==> src/rtl/load_pkg.sv <==
// Shared definitions for the load path: ld_type codes, FSM state encoding
// and the alignment rule used by the sequencer.
package load_pkg;

    localparam logic [2:0] LD_W  = 3'd0;
    localparam logic [2:0] LD_H  = 3'd1;
    localparam logic [2:0] LD_HU = 3'd2;
    localparam logic [2:0] LD_B  = 3'd3;
    localparam logic [2:0] LD_BU = 3'd4;

    localparam int CNT_W = 4;

    typedef enum logic [1:0] {
        ST_IDLE = 2'd0,
        ST_READ = 2'd1,
        ST_DONE = 2'd2,
        ST_ERR  = 2'd3
    } state_t;

    // Codes 5..7 fall into the default arm and are treated as words.
    function automatic logic is_misaligned(input logic [2:0] ld_type, input logic [1:0] off);
        logic mis;
        case (ld_type)
            LD_H, LD_HU: mis = off[0];
            LD_B, LD_BU: mis = 1'b0;
            default:     mis = (off != 2'b00);
        endcase
        return mis;
    endfunction

endpackage

==> src/rtl/load_sequencer_if.sv <==
// Load-path bus: master is the outside world (control unit, memory, write-back),
// slave is the load sequencer.
interface load_sequencer_if;
    logic        start;
    logic [2:0]  ld_type;
    logic [31:0] addr;
    logic [31:0] mem_rdata;
    logic        mem_rd;
    logic [31:0] mem_addr;
    logic [31:0] load_data;
    logic        done;
    logic        misalign;
    logic        busy;

    modport master (
        output start, ld_type, addr, mem_rdata,
        input  mem_rd, mem_addr, load_data, done, misalign, busy
    );

    modport slave (
        input  start, ld_type, addr, mem_rdata,
        output mem_rd, mem_addr, load_data, done, misalign, busy
    );
endinterface

==> src/rtl/load_extract.sv <==
// Combinational sub-word select and sign/zero extension of a little-endian
// memory word; kept standalone so unaligned-load variants can reuse it.
module load_extract
    import load_pkg::*;
(
    input  logic [31:0] i_mem_rdata,
    input  logic [1:0]  i_off,
    input  logic [2:0]  i_ld_type,
    output logic [31:0] o_data
);

    logic [7:0]  w_byte;
    logic [15:0] w_half;

    always_comb begin
        w_byte = i_mem_rdata[7:0];
        case (i_off)
            2'd0:    w_byte = i_mem_rdata[7:0];
            2'd1:    w_byte = i_mem_rdata[15:8];
            2'd2:    w_byte = i_mem_rdata[23:16];
            default: w_byte = i_mem_rdata[31:24];
        endcase
        // off[0] is deliberately ignored: the containing aligned halfword is used.
        w_half = i_off[1] ? i_mem_rdata[31:16] : i_mem_rdata[15:0];
    end

    always_comb begin
        o_data = i_mem_rdata;
        case (i_ld_type)
            LD_H:    o_data = {{16{w_half[15]}}, w_half};
            LD_HU:   o_data = {16'h0000, w_half};
            LD_B:    o_data = {{24{w_byte[7]}}, w_byte};
            LD_BU:   o_data = {24'h000000, w_byte};
            default: o_data = i_mem_rdata;
        endcase
    end

endmodule

==> src/rtl/load_sequencer.sv <==
// Multicycle load sequencer: word-aligned read, fixed memory latency, then
// sub-word extraction. Define LOAD_SEQ_MISALIGN_CHECK_EN to enable the ERR state.
module load_sequencer
    import load_pkg::*;
#(
    parameter int MEM_LAT = 1
) (
    input  logic             clk,
    input  logic             reset,
    load_sequencer_if.slave  bus
);

    localparam logic [CNT_W-1:0] CNT_INIT = CNT_W'(MEM_LAT - 1);

    state_t             r_state;
    state_t             w_next;
    logic [CNT_W-1:0]   r_cnt;
    logic [31:0]        r_addr;
    logic [2:0]         r_type;
    logic [31:0]        r_load_data;
    logic [31:0]        w_ext;
    logic               w_accept;

    assign w_accept = (r_state == ST_IDLE) && bus.start;

    always_ff @(posedge clk or posedge reset) begin
        if (reset) begin
            r_state <= ST_IDLE;
        end else begin
            r_state <= w_next;
        end
    end

    always_comb begin
        w_next = r_state;
        case (r_state)
            ST_IDLE: begin
                if (bus.start) begin
`ifdef LOAD_SEQ_MISALIGN_CHECK_EN
                    w_next = is_misaligned(bus.ld_type, bus.addr[1:0]) ? ST_ERR : ST_READ;
`else
                    w_next = ST_READ;
`endif
                end
            end
            ST_READ: begin
                if (r_cnt == '0) begin
                    w_next = ST_DONE;
                end
            end
            ST_DONE: w_next = ST_IDLE;
            default: w_next = ST_IDLE;
        endcase
    end

    always_comb begin
        bus.mem_rd   = 1'b0;
        bus.done     = 1'b0;
        bus.misalign = 1'b0;
        bus.busy     = 1'b1;
        case (r_state)
            ST_IDLE: bus.busy   = 1'b0;
            ST_READ: bus.mem_rd = 1'b1;
            ST_DONE: bus.done   = 1'b1;
`ifdef LOAD_SEQ_MISALIGN_CHECK_EN
            ST_ERR:  bus.misalign = 1'b1;
`endif
            default: ;
        endcase
    end

    // Latency counter, latched request and result register.
    always_ff @(posedge clk or posedge reset) begin
        if (reset) begin
            r_cnt       <= '0;
            r_addr      <= '0;
            r_type      <= '0;
            r_load_data <= '0;
        end else begin
            if (w_accept) begin
                r_addr <= bus.addr;
                r_type <= bus.ld_type;
                r_cnt  <= CNT_INIT;
            end
            if (r_state == ST_READ) begin
                if (r_cnt != '0) begin
                    r_cnt <= r_cnt - CNT_W'(1);
                end else begin
                    r_load_data <= w_ext;
                end
            end
        end
    end

    load_extract u_extract (
        .i_mem_rdata (bus.mem_rdata),
        .i_off       (r_addr[1:0]),
        .i_ld_type   (r_type),
        .o_data      (w_ext)
    );

    assign bus.mem_addr  = {r_addr[31:2], 2'b00};
    assign bus.load_data = r_load_data;

endmodule

==> src/flat_wrapper.sv <==
// flat-port wrapper written by rule: the top's interface ports become plain ports
module load_sequencer_flat import load_pkg::*;
#(
    parameter int MEM_LAT = 1
)
  (clk, reset, bus_start, bus_ld_type, bus_addr, bus_mem_rdata, bus_mem_rd, bus_mem_addr, bus_load_data, bus_done, bus_misalign, bus_busy);
  load_sequencer_if bus_i ();
  input  logic clk;
  input  logic reset;
  input wire logic [$bits(bus_i.start)-1:0] bus_start;
  input wire logic [$bits(bus_i.ld_type)-1:0] bus_ld_type;
  input wire logic [$bits(bus_i.addr)-1:0] bus_addr;
  input wire logic [$bits(bus_i.mem_rdata)-1:0] bus_mem_rdata;
  output wire logic [$bits(bus_i.mem_rd)-1:0] bus_mem_rd;
  output wire logic [$bits(bus_i.mem_addr)-1:0] bus_mem_addr;
  output wire logic [$bits(bus_i.load_data)-1:0] bus_load_data;
  output wire logic [$bits(bus_i.done)-1:0] bus_done;
  output wire logic [$bits(bus_i.misalign)-1:0] bus_misalign;
  output wire logic [$bits(bus_i.busy)-1:0] bus_busy;
  assign bus_i.start = bus_start;
  assign bus_i.ld_type = bus_ld_type;
  assign bus_i.addr = bus_addr;
  assign bus_i.mem_rdata = bus_mem_rdata;
  assign bus_mem_rd = bus_i.mem_rd;
  assign bus_mem_addr = bus_i.mem_addr;
  assign bus_load_data = bus_i.load_data;
  assign bus_done = bus_i.done;
  assign bus_misalign = bus_i.misalign;
  assign bus_busy = bus_i.busy;
  load_sequencer #(.MEM_LAT(MEM_LAT)) u_core (.clk(clk), .reset(reset), .bus(bus_i));
endmodule
==> config.mk <==
export PLATFORM = asap7
export DESIGN_NAME = load_sequencer_flat
export DESIGN_NICKNAME = d
export VERILOG_FILES = /design/src/rtl/load_pkg.sv /design/src/rtl/load_sequencer_if.sv /design/src/rtl/load_extract.sv /design/src/rtl/load_sequencer.sv /design/src/flat_wrapper.sv
export SDC_FILE = /design/constraint.sdc
export NUM_CORES = 1
export LEC_CHECK = 0
export BUFFER_PORTS_ARGS = -buffer_cell BUFx2_ASAP7_75t_R
export CAP_MARGIN = 20
export CORE_ASPECT_RATIO = 1.2
export CORE_MARGIN = 1
export CORE_UTILIZATION = 55
export CORNER = BC
export DETAILED_ROUTE_END_ITERATION = 7
export PLACE_DENSITY = 0.84
export SLEW_MARGIN = 20
export SYNTH_ARGS = -nofsm -noshare
export SYNTH_HDL_FRONTEND = slang
export SYNTH_HIERARCHICAL = 1
export SYNTH_MINIMUM_KEEP_SIZE = 0
export SYNTH_SLANG_ARGS = --single-unit
==> constraint.sdc <==
# times in ps, capacitances in fF
create_clock -name clk -period 240 [get_ports clk]
set_input_delay 72 -clock clk [delete_from_list [all_inputs] [get_ports clk]]
set_output_delay 72 -clock clk [all_outputs]
set_load 2 [all_outputs]
==> asap7_excerpts/config.mk <==
# Excerpt of asap7/config.mk
# The design's config.mk overrides what is set with ?=.
export DONT_USE_CELLS          = *x1p*_ASAP7* *xp*_ASAP7*
export DONT_USE_CELLS          += SDF* ICG*
export IO_PLACER_H             ?= M4
export IO_PLACER_V             ?= M5
export MIN_ROUTING_LAYER       ?= M2
export MIN_CLK_ROUTING_LAYER   ?= M4
export MAX_ROUTING_LAYER       ?= M7
==> asap7_excerpts/tech.lef <==
# Excerpt of asap7/lef/asap7_tech_1x_201209.lef
LAYER M1
  TYPE ROUTING ;
  DIRECTION VERTICAL ;
  PITCH 0.036 ;
  WIDTH 0.018 ;
END M1
LAYER M2
  TYPE ROUTING ;
  DIRECTION HORIZONTAL ;
  WIDTH 0.018 ;
  PITCH 0.045 0.036 ;
END M2
LAYER M3
  TYPE ROUTING ;
  DIRECTION VERTICAL ;
  PITCH 0.036 ;
  WIDTH 0.018 ;
END M3
LAYER M4
  TYPE ROUTING ;
  DIRECTION HORIZONTAL ;
  PITCH 0.048 ;
  WIDTH 0.024 ;
END M4
LAYER M5
  TYPE ROUTING ;
  DIRECTION VERTICAL ;
  PITCH 0.048 ;
  WIDTH 0.024 ;
END M5
LAYER M6
  TYPE ROUTING ;
  DIRECTION HORIZONTAL ;
  PITCH 0.064 ;
  WIDTH 0.032 ;
END M6
LAYER M7
  TYPE ROUTING ;
  DIRECTION VERTICAL ;
  PITCH 0.064 ;
  WIDTH 0.032 ;
  TYPE ROUTING ;
  DIRECTION VERTICAL ;
END M7
# Excerpt of asap7/lef/asap7sc7p5t_28_R_1x_220121a.lef
SITE asap7sc7p5t
  CLASS CORE ;
  SIZE 0.054 BY 0.270 ;
END asap7sc7p5t
==> asap7_excerpts/setRC.tcl <==
# Excerpt of asap7/setRC.tcl
# Resistance in kohm and capacitance in fF, per um of wire. Final timing uses extracted values instead.
set_layer_rc -layer M2 -resistance 4.62311E-02 -capacitance 1.84542E-01
set_layer_rc -layer M3 -resistance 3.63251E-02 -capacitance 1.53955E-01
set_layer_rc -layer M4 -resistance 2.03083E-02 -capacitance 1.89434E-01
set_layer_rc -layer M5 -resistance 1.93005E-02 -capacitance 1.71593E-01
set_layer_rc -layer M6 -resistance 1.18619E-02 -capacitance 1.76146E-01
set_layer_rc -layer M7 -resistance 1.25311E-02 -capacitance 1.47030E-01
set_wire_rc -signal -resistance 3.23151E-02 -capacitance 1.73323E-01
set_wire_rc -clock -resistance 5.13971E-02 -capacitance 1.44549E-01
==> asap7_excerpts/cells.lib <==
/* Excerpt of the cell library that the flow read, with its values unchanged. Cells: for some kinds
   of gate, the type with the most total area after synthesis (run 1). Some cells of the worst setup
   path after layout (run 1) are included. Delay tables are given for some arcs of that path, cut to
   the rows and columns near its slews and loads. Where several tables fit an arc's edges, the
   slowest sets its delay; tables that set no delay on this path are left out. Further tables are
   examples, with their first few index points only. Units and nominal conditions, the same in each
   file, are given once. Other cells, attributes and tables are omitted. */
/* asap7/lib/NLDM/asap7sc7p5t_AO_RVT_FF_nldm_211120.lib.gz */
library (asap7sc7p5t_AO_RVT_FF_nldm_211120) {
  delay_model : table_lookup;
  capacitive_load_unit (1,ff);
  leakage_power_unit : "1pW";
  time_unit : "1ps";
  voltage_unit : "1V";
  nom_temperature : 0;
  nom_voltage : 0.77;
  operating_conditions (PVT_0P77V_0C) {
    process : 1;
    temperature : 0;
    voltage : 0.77;
  }
  lu_table_template (delay_template_7x7_x1) {
    variable_1 : input_net_transition;
    variable_2 : total_output_net_capacitance;
  }
  cell (AO21x1_ASAP7_75t_R) {
    area : 0.08748;
    leakage_power () {
      value : 82.0151;
    }
    pin (Y) {
      direction : output;
      function : "(A1 * A2) + (B)";
    }
    pin (A1) {
      direction : input;
      capacitance : 0.620008;
      rise_capacitance : 0.620008;
      fall_capacitance : 0.611597;
    }
    pin (A2) {
      direction : input;
      capacitance : 0.634173;
      rise_capacitance : 0.634173;
      fall_capacitance : 0.634001;
    }
    pin (B) {
      direction : input;
      capacitance : 0.634463;
      rise_capacitance : 0.626818;
      fall_capacitance : 0.634463;
    }
  }
  cell (AO21x2_ASAP7_75t_R) {
    area : 0.10206;
    pin (Y) {
      direction : output;
      function : "(A1 * A2) + (B)";
      timing () {
        related_pin : "B";
        timing_sense : positive_unate;
        timing_type : combinational;
        when : "(!A1 * A2)";
        cell_fall (delay_template_7x7_x1) {
          index_1 ("20, 40");
          index_2 ("1.44, 2.88, 5.76");
          values ( \
            "21.5549, 24.0298, 28.1465", \
            "25.3365, 27.9075, 32.0717" \
          );
        }
      }
    }
    pin (A1) {
      direction : input;
      capacitance : 0.619635;
      rise_capacitance : 0.619635;
      fall_capacitance : 0.612907;
    }
    pin (A2) {
      direction : input;
      capacitance : 0.635558;
      rise_capacitance : 0.635482;
      fall_capacitance : 0.635558;
    }
    pin (B) {
      direction : input;
      capacitance : 0.635811;
      rise_capacitance : 0.628616;
      fall_capacitance : 0.635811;
    }
  }
}
/* asap7/lib/NLDM/asap7sc7p5t_INVBUF_RVT_FF_nldm_220122.lib.gz */
library (asap7sc7p5t_INVBUF_RVT_FF_nldm_211120) {
  lu_table_template (delay_template_7x7_x1) {
    variable_1 : input_net_transition;
    variable_2 : total_output_net_capacitance;
  }
  cell (BUFx2_ASAP7_75t_R) {
    area : 0.0729;
    leakage_power () {
      value : 86.9786;
    }
    pin (Y) {
      direction : output;
      function : "A";
    }
    pin (A) {
      direction : input;
      capacitance : 0.577042;
      rise_capacitance : 0.577042;
      fall_capacitance : 0.576706;
    }
  }
  cell (BUFx6f_ASAP7_75t_R) {
    area : 0.1458;
    pin (Y) {
      direction : output;
      function : "A";
      timing () {
        related_pin : "A";
        timing_sense : positive_unate;
        timing_type : combinational;
        cell_fall (delay_template_7x7_x1) {
          index_1 ("20, 40");
          index_2 ("11.52, 23.04");
          values ( \
            "20.795, 25.6444", \
            "25.426, 30.38" \
          );
        }
      }
    }
    pin (A) {
      direction : input;
      capacitance : 1.33316;
      rise_capacitance : 1.33316;
      fall_capacitance : 1.32962;
    }
  }
}
/* asap7/lib/NLDM/asap7sc7p5t_OA_RVT_FF_nldm_211120.lib.gz */
library (asap7sc7p5t_OA_RVT_FF_nldm_211120) {
  lu_table_template (delay_template_7x7_x1) {
    variable_1 : input_net_transition;
    variable_2 : total_output_net_capacitance;
  }
  cell (OA21x2_ASAP7_75t_R) {
    area : 0.10206;
    leakage_power () {
      value : 118.393;
    }
    pin (Y) {
      direction : output;
      function : "(A1 * B) + (A2 * B)";
      timing () {
        related_pin : "B";
        timing_sense : positive_unate;
        timing_type : combinational;
        when : "(A1 * A2)";
        cell_fall (delay_template_7x7_x1) {
          index_1 ("10, 20");
          index_2 ("1.44, 2.88");
          values ( \
            "14.1352, 16.1933", \
            "17.1927, 19.2881" \
          );
        }
      }
    }
    pin (A1) {
      direction : input;
      capacitance : 0.618357;
      rise_capacitance : 0.61012;
      fall_capacitance : 0.618357;
    }
    pin (A2) {
      direction : input;
      capacitance : 0.64849;
      rise_capacitance : 0.64849;
      fall_capacitance : 0.648421;
    }
    pin (B) {
      direction : input;
      capacitance : 0.636321;
      rise_capacitance : 0.636321;
      fall_capacitance : 0.629252;
    }
  }
}
/* asap7/lib/NLDM/asap7sc7p5t_SIMPLE_RVT_FF_nldm_211120.lib.gz */
library (asap7sc7p5t_SIMPLE_RVT_FF_nldm_250407) {
  lu_table_template (delay_template_7x7) {
    variable_1 : input_net_transition;
    variable_2 : total_output_net_capacitance;
  }
  cell (NAND2x1_ASAP7_75t_R) {
    area : 0.08748;
    pin (Y) {
      direction : output;
      function : "(!A) + (!B)";
      timing () {
        related_pin : "B";
        timing_sense : negative_unate;
        timing_type : combinational;
        cell_rise (delay_template_7x7) {
          index_1 ("5, 10, 20");
          index_2 ("0.72, 1.44");
          values ( \
            "6.22961, 8.31209", \
            "7.80387, 9.91639", \
            "10.0462, 12.84" \
          );
        }
      }
    }
    pin (A) {
      direction : input;
      capacitance : 1.07898;
      rise_capacitance : 1.07898;
      fall_capacitance : 1.04531;
    }
    pin (B) {
      direction : input;
      capacitance : 1.08055;
      rise_capacitance : 1.07894;
      fall_capacitance : 1.08055;
    }
  }
  cell (NOR3x2_ASAP7_75t_R) {
    area : 0.2916;
    pin (Y) {
      direction : output;
      function : "(!A * !B * !C)";
      timing () {
        related_pin : "B";
        timing_sense : negative_unate;
        timing_type : combinational;
        cell_fall (delay_template_7x7) {
          index_1 ("10, 20, 40");
          index_2 ("1.44, 2.88");
          values ( \
            "9.97572, 11.8499", \
            "12.5622, 14.7487", \
            "16.1095, 18.8901" \
          );
        }
      }
    }
    pin (A) {
      direction : input;
      capacitance : 2.90047;
      rise_capacitance : 2.90047;
      fall_capacitance : 2.88995;
    }
    pin (B) {
      direction : input;
      capacitance : 2.83544;
      rise_capacitance : 2.73629;
      fall_capacitance : 2.83544;
    }
    pin (C) {
      direction : input;
      capacitance : 2.63188;
      rise_capacitance : 2.52492;
      fall_capacitance : 2.63188;
    }
  }
  cell (OR2x2_ASAP7_75t_R) {
    area : 0.08748;
    cell_leakage_power : 106.799;
    leakage_power () {
      value : 106.799;
    }
    pin (Y) {
      direction : output;
      function : "(A) + (B)";
    }
    pin (A) {
      direction : input;
      capacitance : 0.574119;
      rise_capacitance : 0.561511;
      fall_capacitance : 0.574119;
    }
    pin (B) {
      direction : input;
      capacitance : 0.572042;
      rise_capacitance : 0.572042;
      fall_capacitance : 0.571471;
    }
  }
  cell (OR5x1_ASAP7_75t_R) {
    area : 0.11664;
    pin (Y) {
      direction : output;
      function : "(A) + (B) + (C) + (D) + (E)";
      timing () {
        related_pin : "C";
        timing_sense : positive_unate;
        timing_type : combinational;
        cell_fall (delay_template_7x7) {
          index_1 ("5, 10, 20");
          index_2 ("0.72, 1.44");
          values ( \
            "29.7342, 32.9143", \
            "30.6795, 33.8577", \
            "32.4741, 35.6496" \
          );
        }
      }
    }
    pin (A) {
      direction : input;
      capacitance : 0.56734;
      rise_capacitance : 0.56734;
      fall_capacitance : 0.565436;
    }
    pin (B) {
      direction : input;
      capacitance : 0.522478;
      rise_capacitance : 0.511084;
      fall_capacitance : 0.522478;
    }
    pin (C) {
      direction : input;
      capacitance : 0.520474;
      rise_capacitance : 0.508527;
      fall_capacitance : 0.520474;
    }
    pin (D) {
      direction : input;
      capacitance : 0.52088;
      rise_capacitance : 0.508005;
      fall_capacitance : 0.52088;
    }
    pin (E) {
      direction : input;
      capacitance : 0.561649;
      rise_capacitance : 0.547954;
      fall_capacitance : 0.561649;
    }
  }
}
/* asap7/lib/NLDM/asap7sc7p5t_SEQ_RVT_FF_nldm_220123.lib */
library (asap7sc7p5t_SEQ_RVT_FF_nldm_220123) {
  lu_table_template (delay_template_7x7) {
    variable_1 : input_net_transition;
    variable_2 : total_output_net_capacitance;
  }
  power_lut_template (passive_power_template_7x1) {
    variable_1 : input_transition_time;
  }
  cell (DFFASRHQNx1_ASAP7_75t_R) {
    area : 0.37908;
    leakage_power () {
      value : 190.671;
    }
    pin (QN) {
      direction : output;
      function : "IQN";
      timing () {
        related_pin : "CLK";
        timing_sense : non_unate;
        timing_type : rising_edge;
        cell_rise (delay_template_7x7) {
          index_1 ("10, 20");
          index_2 ("0.72, 1.44");
          values ( \
            "38.459, 42.001", \
            "41.1668, 44.7092" \
          );
        }
      }
    }
    pin (CLK) {
      direction : input;
      capacitance : 0.503152;
      rise_capacitance : 0.503152;
      fall_capacitance : 0.502958;
      internal_power () {
        when : "(!D * !RESETN * !SETN * !QN)";
        rise_power (passive_power_template_7x1) {
          index_1 ("5, 10, 20");
          values ( \
            "0.3345, 0.32966, 0.324972" \
          );
        }
      }
    }
    pin (D) {
      direction : input;
      capacitance : 0.623429;
      rise_capacitance : 0.623429;
      fall_capacitance : 0.620511;
    }
    pin (RESETN) {
      direction : input;
      capacitance : 0.802909;
      rise_capacitance : 0.802909;
      fall_capacitance : 0.800303;
    }
    pin (SETN) {
      direction : input;
      capacitance : 1.16446;
      rise_capacitance : 1.16211;
      fall_capacitance : 1.16446;
    }
    ff (IQN,IQNN) {
      clear : "!SETN";
      clocked_on : "CLK";
      next_state : "!D";
      preset : "!RESETN";
    }
  }
}
; Yosys cells after proc, flatten, opt, wreduce, memory -nomap -nowiden
; Index checks and enable logic that the tools add are counted.
[totals]
word_cells = 36
regBits = 73
[classes]
reduce_logical = 7
addsub = 1
n_eq_ne = 10
mux = 12
n_bitwise = 1
[op_table]
columns = operator, n
row1 = $pmux 32 s4, 1
row2 = $pmux 8 s3, 1
row3 = $mux 16, 1
row4 = $mux 4, 3
row5 = $eq 3x2->1 const B, 2
row6 = $eq 2x1->1 const B, 2
row7 = $eq 2x2->1 const B, 2
row8 = $logic_not 2->1, 2
row9 = $logic_not 4->1, 1
row10 = $mux 2, 2
row11 = $pmux 2 s2, 1
row12 = $reduce_and 2->1, 2
row13 = $reduce_bool 4->1, 1
row14 = $sub 4x1->4 const B, 1
row15 = $eq 3x1->1 const B, 1
row16 = $eq 3x3->1 const B, 1
row17 = $mux 1, 3
row18 = $ne 2x1->1 const B, 1
row19 = $ne 2x2->1 const B, 1
row20 = $logic_and 1x1->1, 1
row21 = $not 1->1, 1

; Depth between registers and ports, before layout
; Gate-level depths: netlist (run 1).
[depth]
ltp_word = 5
mapped_depth = 10
depth_no_buf = 8

; Modules after synthesis
; Netlist (run 1), hierarchy kept.
[modules_own_cells]
columns = mod, area_per_inst_um2, seq_area_each_um2, instances, cells_each
row1 = load_sequencer, 52.211, 27.673, 1, 361
row2 = load_extract, 15.776, 0.000, 1, 161

; Worst setup path after synthesis (run 1)
; No wires, ideal clock.
[synth_timing]
path_type = input-to-reg
startpoint = input port bus_mem_rdata[31]
endpoint = register u_core.r_load_data[28], in the netlist u_core/bus.load_data[28]
path_slack_ps = 9.2
cell_stages = 8
setup_ps = 5.2
t_required_ps = 234.8
t_arrival_ps = 225.6
path_cell_list = NAND2x1 -> OA211x2 -> NOR3x2 -> AO21x2 -> BUFx6f -> AO21x2 -> OR5x1 -> OA21x2
[synth_via]
elab_chain_len = 2
[synth_rtl]
columns = element, line_no
row1 = from (decl), flat_wrapper.sv:13  ; input wire logic [$bits(bus_i.mem_rdata)-1:0] bus_mem_rdata;
row2 = $pmux 8 s3 or $mux 16 (tied branches), "load_extract.sv:17, load_extract.sv:24"
row3 = $pmux 32 s4 (*), load_extract.sv:29  ; case (i_ld_type)
row4 = net u_core.w_ext[28], load_sequencer.sv:21  ; logic [31:0] w_ext;
row5 = to (signal assigned), load_sequencer.sv:89  ; r_load_data <= w_ext;
row6 = to (decl), load_sequencer.sv:20  ; logic [31:0] r_load_data;
; Mark *: on every way through the listed nets, which the timed path passes. The rest lies on a longest branch.
; A chain may end at the register's enable or synchronous reset.

; Final worst setup path (run 1)
[layout_timing]
startpoint = register u_core.r_addr[0]
endpoint = register u_core.r_load_data[16], in the netlist u_core/bus.load_data[16]
[layout_via]
elab_chain_len = 3
[layout_rtl]
columns = element, line_no
row1 = from (decl), load_sequencer.sv:18  ; logic [31:0] r_addr;
row2 = from (signal assigned), load_sequencer.sv:81  ; r_addr <= bus.addr;
row3 = "$eq 2x2->1, or another cell as far along", load_extract.sv:17  ; case (i_off)
row4 = $pmux 8 s3 (*), load_extract.sv:17
row5 = $pmux 32 s4 (*), load_extract.sv:29
row6 = net u_core.w_ext[16], load_sequencer.sv:21
; Marks and branches as above.

; Cells and area after synthesis (run 1), for the excerpt's cell types
[synth_cell_usage]
columns = lib_cell, n, area_um2
row1 = DFFASRHQNx1, 73, 27.673
row2 = OA21x2, 75, 7.654
row3 = AO21x1, 46, 4.024
row4 = OR2x2, 43, 3.762
row5 = OR5x1, 32, 3.732
row6 = BUFx2, 51, 3.718
row7 = BUFx6f, 9, 1.312
row8 = NAND2x1, 15, 1.312
row9 = AO21x2, 11, 1.123
row10 = NOR3x2, 1, 0.292
row11 = other types (31), 166, 13.384
row12 = total, 522, 67.987

; Worst setup path after layout (run 1), arc by arc
; With extracted wires. A load is pins plus wire; the timer also models wire resistance, so a delay can differ from the table's value at that load.
[layout_launch]
path_type = reg-to-reg
launch_clk_at_ps = 46.7
[layout_path_arcs]
columns = lib_cell, arc, edge_in_out, input_wire_delay_ps, input_transition_ps, output_load_fF, cell_delay_ps
row1 = DFFASRHQNx1, CLK to QN, rise to rise, 0.0, 17.6, 0.76, 40.7
row2 = INVx1, A to Y, rise to fall, 0.1, 13.4, 3.60, 13.9
row3 = BUFx6f, A to Y, fall to fall, 0.2, 21.0, 13.35, 20.1
row4 = NAND2x1, B to Y, fall to rise, 3.0, 18.9, 0.62, 9.4
row5 = OA211x2, B to Y, rise to rise, 0.0, 10.0, 4.06, 25.6
row6 = NOR3x2, B to Y, rise to fall, 0.5, 18.9, 2.76, 14.2
row7 = AO21x1, B to Y, fall to fall, 0.4, 16.9, 6.82, 32.7
row8 = AO21x2, B to Y, fall to fall, 0.4, 38.1, 0.58, 23.4
row9 = OR5x1, C to Y, fall to fall, 0.0, 6.9, 0.69, 30.0
row10 = OA21x2, B to Y, fall to fall, 0.0, 11.6, 0.83, 13.7
[layout_capture]
t_arrival_ps = 275.2
t_required_ps = 282.2
path_slack_ps = 7.1

==> metrics.md, run 1 <==
| Metric | Value |
|---|---|
| Vias per inst | 6.72 |
| CP required | 282 ps |
| Post-synth top area share | 40.7% |
| Synth top cells by count | 76 x INVx1, 75 x OA21x2, 73 x DFFASRHQNx1, 51 x BUFx2, 46 x AO21x1 |
| Status | finished, final reports clean |
| M2 WL | 507 um |
| M4 wire length | 157 um |
| Worst r2r src | u_core/r_addr[0] |
| Die area | 172 sq um |
| CP arrival | 275 ps |
| Site row count | 44 |
| Antenna diodes | 0 |
| Post-synth top area cell | DFFASRHQNx1 |
| Hold Slack | 41.1 ps |
| Clock Sinks | 73 |
| Distinct cells, synth | 41 |
| Final Skew | 3.05 ps |
| M3 wire length | 747 um |
| Final WL | 1500 um |
| Worst-path clk slew | 18 ps |
| I/O Buffers | 134 |
| Post-cts sizing count | 0 |
| First-pass GRT wire length | 2360 um |
| Total GRT Usage | 10.6% |
| Post-DRT Antenna Nets | 0 |
| PwrDens | 26400 nW/um^2 |
| Reg-to-Reg End | u_core/bus.load_data[16] |
| Synthesized area | 68.0 sq um |
| Peak VDD IR | 7.83 mV |
| Slew headroom | 67.8% |
| Via count | 5298 |
| Max clock buf depth | 2 |
| Period minus WS final | 233 ps |
| Min-delay worst type | input pin to async pin |
| Setup slack, reg-to-reg | 7 ps |
| Reg2Reg Depth | 9 |
| Remaining DRCs | 0 |
| Fmax | 4.29 GHz |
| Yosys warning count | 34 |
| Count leader, synth | INVx1 |
| Core Region | 120 sq um |
| Count of final max-slew check failures | 0 |
| CTS tree | built |
| Final number of setup-violating endpoints | 0 |
| Worst setup SP type | flop |
| Worst Setup End Kind | flop |
| Ys async rst share | 100% |
| Final nets | 765 |
| Sequential area share after synthesis | 40.7% |
| Share of cells above drive strength 1 | 49.4% |
| Htree depth | 3 |
| Root Buffer | BUFx4 |
| Hold_buf cts | 0 |
| Worst-margin pin slew | 103 ps |
| Filler cells | 661 |
| DIE HEIGHT | 14.2 um |
| Synth area leaders | DFFASRHQNx1 41%, OA21x2 11%, AO21x1 5.9% |
| Setup TNS | 0 ps |
| Fin cells | 788 |
| Dpl hpwl | 1150 um |
| Initial core utilization | 56.7% |
| Primary FF master, synth | DFFASRHQNx1 |
| Seq cells post-synth | 73 |
| Cells after DPL | 767 |
| Starting DRT DRC Count | 128 |
| Syn-to-layout area delta | 20.1% |
| Gpl congestion | 0.616 |
| Die width | 12.1 um |
| Clk Latency, worst-skew pair | 47 ps |
| Grt ovf | 0 |
| Period utilisation layout | 97.1% |
| Final hold vios | 0 |
| Cells after synthesis | 522 |
| Critical path type | flop to flop |
| Count of maximum capacitance violations | 0 |
| Wire length per cell | 1.90 um |
| Vias in the first global route | 4864 |
| Largest net degree at the start of global routing | 39 |
| Ports | 138 |
| Syn_area_per_cell | 0.130 sq um |
| Cts bufs inserted | 9 |
| Drt pass-1 iters | 3 |
| Leakage | 42.8 nW |
| Largest fanout on the critical path | 18 |
-- cell families after synthesis --
logic type      synth area share (%)
compound gates                  25.0
buf+inv                         14.5
simple gates                    19.2
flops                           40.7
xor+xnor                       0.472
other cells                    0.129
-- critical path: stages, from the launching register on --
cell and delay [ps]:
DFFASRHQNx1 41, INVx1 14, BUFx6f 20, NAND2x1 9, OA211x2 26, NOR3x2 14, AO21x1 33, AO21x2 23
OR5x1 30, OA21x2 14
-- routing by layer --
| metal | part of all wire (%) | vias to the layer above | track usage, % |
|---|---|---|---|
| M2 | 34 | 2826 | 23.4 |
| M1 | - | 1995 | - |
| M3 | 50 | 399 | 21.4 |
| M6 | 0 | 0 | 0 |
| M7 | 0 | - | 0 |
| M5 | 5.9 | 0 | 4.16 |
| M4 | 10 | 78 | 3.16 |
-- power by group --
group / leakage (nW) / internal [mW] / total, mW / switching (mW)
sequential: 8.83 / 0.658 / 0.704 / 0.0463
clock: 1.52 / 0.177 / 0.340 / 0.163
combinational: 32.4 / 0.563 / 1.12 / 0.553
total: 42.8 / 1.40 / 2.16 / 0.762
-- stage by stage --
step / instance area (sq um) / util [%] / total power [mW] / setup slack, ps
global route: 81.6 / 68.1 / 2.23 / -0.216
floorplan: 71.2 / - / 1.62 / 9.23
detailed placement: 79.3 / 66.1 / 1.82 / -1.92
global placement: 79.3 / 66.1 / 1.81 / 1.13
CTS: 81.3 / 67.8 / 2.16 / 2.85
finish: 81.6 / 68.1 / 2.16 / 7.06
-- registers in the layout (all words and copies together), names as in the netlist --
signal and cells:
u_core/bus.load_data 32, u_core/r_addr 32, u_core/r_type 3, u_core/r_state 2, u_core/r_cnt 4
-- cell type report --
type / count / area, sq um / area share, %
Multi-Input combinational cell: 298 / 30.5 / 37.3
Sequential cell: 73 / 27.7 / 33.9
Timing Repair Buffer: 157 / 12.1 / 14.8
Inverter: 80 / 3.65 / 4.46
Tie cell: 76 / 3.32 / 4.07
Tap cell: 88 / 2.57 / 3.14
Clock buffer: 13 / 1.63 / 2.00
Clock inverter: 3 / 0.248 / 0.304
-- placed cells by master (no fill, tap or decap), types with 2 or more instances in the layout --
master	Yosys	final
BUFx6f	9	5
OAI21x1	9	9
AO21x1	46	47
AO21x2	11	11
TIELOx1	1	3
DFFASRHQNx1	73	73
OR2x2	43	43
NOR2x1	10	10
AO221x1	7	7
OA21x2	75	75
TIEHIx1	1	73
AND2x2	18	18
BUFx3	5	18
BUFx12	0	2
INVx2	2	3
OR5x1	32	32
AND3x1	4	4
BUFx4	0	9
OA211x2	10	10
INVx1	76	75
BUFx2	51	135
NAND2x1	15	15
INVx3	1	3
-- worst max path at each step --
stage	from	slack, ps	cells past startpoint	to
after floorplan	bus_mem_rdata[31]	9	8	u_core/bus.load_data[28]
after global placement	bus_mem_rdata[31]	1	8	u_core/bus.load_data[19]
after detailed placement	bus_mem_rdata[31]	-2	8	u_core/bus.load_data[19]
after CTS	u_core/r_state[1]	3	2	bus_mem_rd
after global routing	u_core/r_addr[0]	-0.2	9	u_core/bus.load_data[17]
final	u_core/r_addr[0]	7	9	u_core/bus.load_data[16]
-- what timing repair did --
action | 4_1_cts | 5_1_grt
setup buffers | 2 | 2
endpoints found under the setup margin | 1 | 12
cloned | 0 | 1
No activity file was read; power rests on OpenSTA's default activity.
==> run 2, diff against run 1 <==
--- a/config.mk
+++ b/config.mk
@@ -5,6 +5,7 @@
 export SDC_FILE = /design/constraint.sdc
 export NUM_CORES = 1
 export LEC_CHECK = 0
+export ABC_CLOCK_PERIOD_IN_PS = 240
 export BUFFER_PORTS_ARGS = -buffer_cell BUFx2_ASAP7_75t_R
 export CAP_MARGIN = 20
 export CORE_ASPECT_RATIO = 1.2
@@ -13,7 +14,6 @@
 export CORNER = BC
 export DETAILED_ROUTE_END_ITERATION = 7
 export PLACE_DENSITY = 0.84
-export SLEW_MARGIN = 20
 export SYNTH_ARGS = -nofsm -noshare
 export SYNTH_HDL_FRONTEND = slang
 export SYNTH_HIERARCHICAL = 1
==> constraint.sdc (replaced) <==
# times in ps, capacitances in fF
create_clock -name clk -period 240 [get_ports clk]
set_input_delay 48 -clock clk [delete_from_list [all_inputs] [get_ports clk]]
set_output_delay 48 -clock clk [all_outputs]
set_load 2 [all_outputs]
==> run 2 against run 1 <==
First-iteration DRC count shrank 2.3%. Sequential share of layout area decreased by 0.066 points. Clock power increased by 6.2%. Combinational power about the same. Fmax is 1.3% higher. Via count is 0.15% lower. Sequential power about the same. Worst setup slack gained 3.0 ps. Largest cell class unchanged. Sequential cell count did not move. Wire length unchanged.
==> metrics.md, run 2 (synthesis gave the netlist of run 1 again) <==
| Metric | Value |
|---|---|
| Dpl hpwl | 1150 um |
| Remaining DRCs | 0 |
| Post-cts sizing count | 0 |
| Via count | 5290 |
| Die width | 12.1 um |
| Die area | 172 sq um |
| Filler cells | 634 |
| Htree depth | 3 |
| Critical path type | flop to flop |
| Hold_buf cts | 0 |
| Setup WS pre-CTS | 13.8 ps |
| Final setup margin | 10.1 ps |
| Internal Pwr Total | 1.41 mW |
| Status | finished, final reports clean |
| Gpl congestion | 0.556 |
| Syn-to-layout area delta | 20.3% |
| Fmax | 4.35 GHz |
| Antenna diodes | 0 |
| Period minus WS final | 230 ps |
| Max clock buf depth | 2 |
| DIE HEIGHT | 14.2 um |
| Switching Share | 35.5% |
| Final Util | 68.2% |
| Min-delay worst type | input pin to async pin |
| Worst setup SP type | flop |
| Sequential power share | 32.4% |
| Vias in the first global route | 4906 |
| Site row count | 44 |
| Post-DP Area | 79.3 sq um |
| CTS tree | built |
| Setup TNS | 0 ps |
| Final nets | 764 |
| Worst-path clk slew | 19 ps |
| Vias per inst | 6.72 |
| Ports | 138 |
| Tot Pwr | 2.18 mW |
| RSZ-0062 raised after global routing | no |
| Root Buffer | BUFx4 |
| Commonest non-fill, non-tap cells in the layout | 134 x BUFx2, 75 x INVx1, 75 x OA21x2, 73 x DFFASRHQNx1, 73 x TIEHIx1 |
| Post-DRT Antenna Nets | 0 |
| Worst-margin pin slew | 122 ps |
| Final number of setup-violating endpoints | 0 |
| Total GRT Usage | 10.6% |
| Grt ovf | 0 |
| I/O Buffers | 134 |
| PwrDens | 26600 nW/um^2 |
| Clock Sinks | 73 |
| Share of cells above drive strength 1 | 49.4% |
| Core Region | 120 sq um |
| Slew headroom | 62.0% |
| Cells after DPL | 767 |
| Cts bufs inserted | 9 |
| Drt pass-1 iters | 4 |
| Fin cells | 787 |
| Final WL | 1500 um |
| Peak VDD IR | 8.65 mV |
| Final hold vios | 0 |
| Initial core utilization | 56.7% |
| Leakage | 42.8 nW |
| Commonest non-fill, non-tap cell in the layout | BUFx2 |
| Setup bufs post-CTS | 0 |
| CP arrival | 273 ps |
| Worst Setup End Kind | flop |
| Reg2Reg Depth | 9 |
| Design area | 81.8 sq um |
| Wire length per cell | 1.91 um |
| Count of maximum capacitance violations | 0 |
| Clk network pwr share | 16.6% |
| Hold Slack | 15.8 ps |
| Count of final max-slew check failures | 0 |
| Starting DRT DRC Count | 125 |
| Final Skew | 3.09 ps |
| Largest net degree at the start of global routing | 74 |
| Largest fanout on the critical path | 18 |
| Combinational share of power | 51.1% |
| Period utilisation layout | 95.8% |
| Switching power | 0.773 mW |
| Clk Latency, worst-skew pair | 47 ps |
| CP required | 283 ps |
| First-pass GRT wire length | 2360 um |
==> run 2: critical path, stage by stage, from the launching register on <==
cell	delay [ps]
DFFASRHQNx1	41
INVx1	14
BUFx6f	21
NAND2x1	10
OA211x2	27
NOR3x2	12
AO21x1	31
AO21x2	23
OR5x1	30
OA21x2	14
==> run 2: final cells by class <==
type	count	area, sq um	share of cell area, %
inverter	80	3.65	4.46
multi-input combinational	298	30.5	37.3
clock inverter	4	0.569	0.695
tie	76	3.32	4.06
tap	88	2.57	3.14
sequential	73	27.7	33.8
clock buffer	12	1.62	1.98
timing repair buffer	156	11.9	14.6
==> run 2: final timing paths <==
| kind | to | slack (ps) | from |
|---|---|---|---|
| worst max-delay path | u_core/bus.load_data[22] | 10 | u_core/r_addr[0] |
| worst min-delay path | u_core/r_addr[28] | 16 | reset |
| worst max register to register | u_core/bus.load_data[22] | 10 | u_core/r_addr[0] |
| worst min register to register | u_core/bus.load_data[9] | 49 | u_core/bus.load_data[9] |
| max in group asynchronous | u_core/r_type[1] | 183 | reset |
| min in group clk | u_core/r_type[0] | 23 | bus_ld_type[0] |
==> run 2: routing by layer <==
metal | part of all wire, % | wire, um | global-route usage, %
M3 | 51 | 759 | 22.1
M6 | 0 | 0 | 0
M2 | 34 | 511 | 22.3
M7 | 0 | 0 | 0
M4 | 9.7 | 145 | 3.09
M5 | 5.5 | 83 | 4.07
==> run 2: power by group through the flow <==
stage,Clock (mW),Sequential [mW],Combinational [mW]
2_1_floorplan,0,0.715,0.904
3_3_place_gp,0,0.720,1.09
3_5_place_dp,0,0.721,1.10
4_1_cts,0.364,0.708,1.11
5_1_grt,0.377,0.712,1.16
6_report,0.361,0.706,1.11
==> run 3, diff against run 2 <==
--- a/config.mk
+++ b/config.mk
@@ -8,12 +8,14 @@
 export ABC_CLOCK_PERIOD_IN_PS = 240
 export BUFFER_PORTS_ARGS = -buffer_cell BUFx2_ASAP7_75t_R
 export CAP_MARGIN = 20
+export CELL_PAD_IN_SITES_DETAIL_PLACEMENT = 0
+export CELL_PAD_IN_SITES_GLOBAL_PLACEMENT = 1
 export CORE_ASPECT_RATIO = 1.2
 export CORE_MARGIN = 1
-export CORE_UTILIZATION = 55
+export CORE_UTILIZATION = 42
 export CORNER = BC
 export DETAILED_ROUTE_END_ITERATION = 7
-export PLACE_DENSITY = 0.84
+export PLACE_DENSITY = 0.83
 export SYNTH_ARGS = -nofsm -noshare
 export SYNTH_HDL_FRONTEND = slang
 export SYNTH_HIERARCHICAL = 1
==> run 3 against run 2 <==
Sequential power about the same. Worst hold slack improved by 5.4 ps. Critical path depth unchanged. Register-to-register slack got worse by 3 ps. Clock-buffer cell count stayed put. First-iteration DRC count increased by 19%. Via count decreased by 5.4%. Wire length is 3.7% higher. Fmax shrank 1.2%. Combinational power hardly changed. Critical path type unchanged. Largest power group unchanged. Highest routed layer unchanged.
==> metrics.md, run 3 (synthesis gave the netlist of run 1 again) <==
| Metric | Value |
|---|---|
| Post-DRT Antenna Nets | 0 |
| Setup slack, reg-to-reg | 7 ps |
| Clock Sinks | 73 |
| Root Buffer | BUFx4 |
| Final Skew | 3.10 ps |
| Critical path type | flop to flop |
| Worst-path clk slew | 18 ps |
| Post-DP Area | 79.7 sq um |
| Setup TNS | 0 ps |
| Gpl congestion | 0.553 |
| Wire length per cell | 1.95 um |
| Worst Setup End Kind | flop |
| Vias per inst | 6.27 |
| Min-delay worst type | input pin to async pin |
| Clk Latency, worst-skew pair | 47 ps |
| Largest net degree at the start of global routing | 34 |
| Final number of setup-violating endpoints | 0 |
| Share of cells above drive strength 1 | 49.3% |
| Worst r2r src | u_core/r_addr[0] |
| Final WL | 1560 um |
| Vias in the first global route | 4731 |
| Commonest non-fill, non-tap cell in the layout | BUFx2 |
| Switching Share | 36.0% |
| PwrDens | 26100 nW/um^2 |
| Combinational share of power | 52.2% |
| Final nets | 761 |
| Sequential cell area | 27.7 sq um |
| Period minus WS final | 233 ps |
| CP required | 283 ps |
| I/O Buffers | 134 |
| Dpl hpwl | 1220 um |
| Reg2Reg Depth | 9 |
| First-pass GRT wire length | 2360 um |
| Die width | 13.6 um |
| Ports | 138 |
| Syn-to-layout area delta | 19.7% |
| Post-cts sizing count | 0 |
| Commonest non-fill, non-tap cells in the layout | 135 x BUFx2, 75 x INVx1, 75 x OA21x2, 73 x DFFASRHQNx1, 73 x TIEHIx1 |
| CP arrival | 276 ps |
| Htree depth | 3 |
| Status | finished, final reports clean |
| Max clock buf depth | 2 |
| Drt pass-1 iters | 4 |
| Clk network pwr share | 14.5% |
| Reg-to-Reg End | u_core/bus.load_data[28] |
| Hold_buf cts | 0 |
| Die area | 217 sq um |
| Initial core utilization | 42.7% |
| Filler cells | 885 |
| Remaining DRCs | 0 |
| Peak VDD IR | 4.71 mV |
| Sequential power share | 33.3% |
| CTS tree | built |
| Antenna diodes | 0 |
| Leakage | 42.0 nW |
| Internal Pwr Total | 1.36 mW |
| Cts bufs inserted | 9 |
| Starting DRT DRC Count | 149 |
| Count of maximum capacitance violations | 0 |
| Core Region | 159 sq um |
| Final hold vios | 0 |
| Multi-input logic area | 30.4 sq um |
| Setup bufs post-CTS | 0 |
| Fmax | 4.30 GHz |
| DIE HEIGHT | 15.9 um |
| Site row count | 51 |
| Worst setup SP type | flop |
| RSZ-0062 raised after global routing | no |
| Design area | 81.4 sq um |
| Largest fanout on the critical path | 16 |
| Grt ovf | 0 |
| Slew headroom | 70.1% |
| Period utilisation layout | 97.0% |
| Hold Slack | 21.2 ps |
| Total GRT Usage | 8.72% |
| Via count | 5002 |
| Count of final max-slew check failures | 0 |
| Switching power | 0.764 mW |
| Worst-margin pin slew | 95.6 ps |
-- run 3: changes by cell type in the layout (fill, tap and decap cells not counted) --
cell | previous run | this run
AO21x1 | 47 | 46
BUFx12 | 3 | 0
BUFx2 | 134 | 135
BUFx3 | 18 | 17
BUFx6f | 4 | 3
BUFx8 | 0 | 2
CKINVDCx5p33 | 1 | 0
INVx3 | 2 | 4
INVx4 | 2 | 0
INVx5 | 0 | 1
-- run 3: critical path, cell delays in order, from the launching register on --
cell and delay [ps]:
DFFASRHQNx1 41, INVx1 17, BUFx3 21, NAND2x1 7
OA211x2 26, NOR3x2 10, AO21x2 33, AO21x2 24
OR5x1 31, OA21x2 14
-- run 3: power by group through the flow --
| stage | sequential (mW) | combinational (mW) | clock [mW] |
|---|---|---|---|
| after global routing | 0.712 | 1.16 | 0.326 |
| after floorplan | 0.715 | 0.904 | 0 |
| after global placement | 0.719 | 1.10 | 0 |
| after detailed placement | 0.720 | 1.11 | 0 |
| final | 0.707 | 1.11 | 0.308 |
| after CTS | 0.707 | 1.11 | 0.313 |
-- run 3: worst max path at each step --
stage	from	to	slack (ps)	cells after the start
floorplan	u_core/r_addr[1]	u_core/bus.load_data[28]	13	9
global placement	u_core/r_type[0]	u_core/bus.load_data[5]	15	8
detailed placement	u_core/r_addr[0]	u_core/bus.load_data[18]	12	9
CTS	u_core/r_state[1]	bus_done	8	3
global route	u_core/r_addr[0]	u_core/bus.load_data[18]	0.9	9
finish	u_core/r_addr[0]	u_core/bus.load_data[28]	7	9
-- run 3: stage by stage --
| step | setup WS (ps) | power, mW | util, % | instances |
|---|---|---|---|---|
| final | 7.17 | 2.12 | 51.1 | 798 |
| after global placement | 14.8 | 1.82 | 50.1 | 782 |
| after detailed placement | 12.3 | 1.83 | 50.1 | 782 |
| after floorplan | 13.5 | 1.62 | - | 596 |
| after CTS | 7.77 | 2.13 | 51.1 | 798 |
| after global routing | 0.902 | 2.20 | 51.1 | 798 |
-- run 3: layout make-up --
type / instances / area share, %
repair buffers: 154 / 14.4
multi-input cells: 297 / 37.4
tie cells: 76 / 4.09
clock buffers: 12 / 1.65
flip-flops and latches: 73 / 34.0
clock inverters: 4 / 0.394
well taps: 102 / 3.66
inverters: 80 / 4.48
-- run 3: routing by layer --
metal  vias to the layer above  wire length, um  track usage [%]  share of wire, %
M5                           0               66             2.50               4.2
M6                           0                0                0                 0
M4                          72              166             3.11                11
M2                        2650              563             19.5                36
M1                        1984                -                -                 -
M3                         296              760             17.6                49
M7                           -                0                0                 0
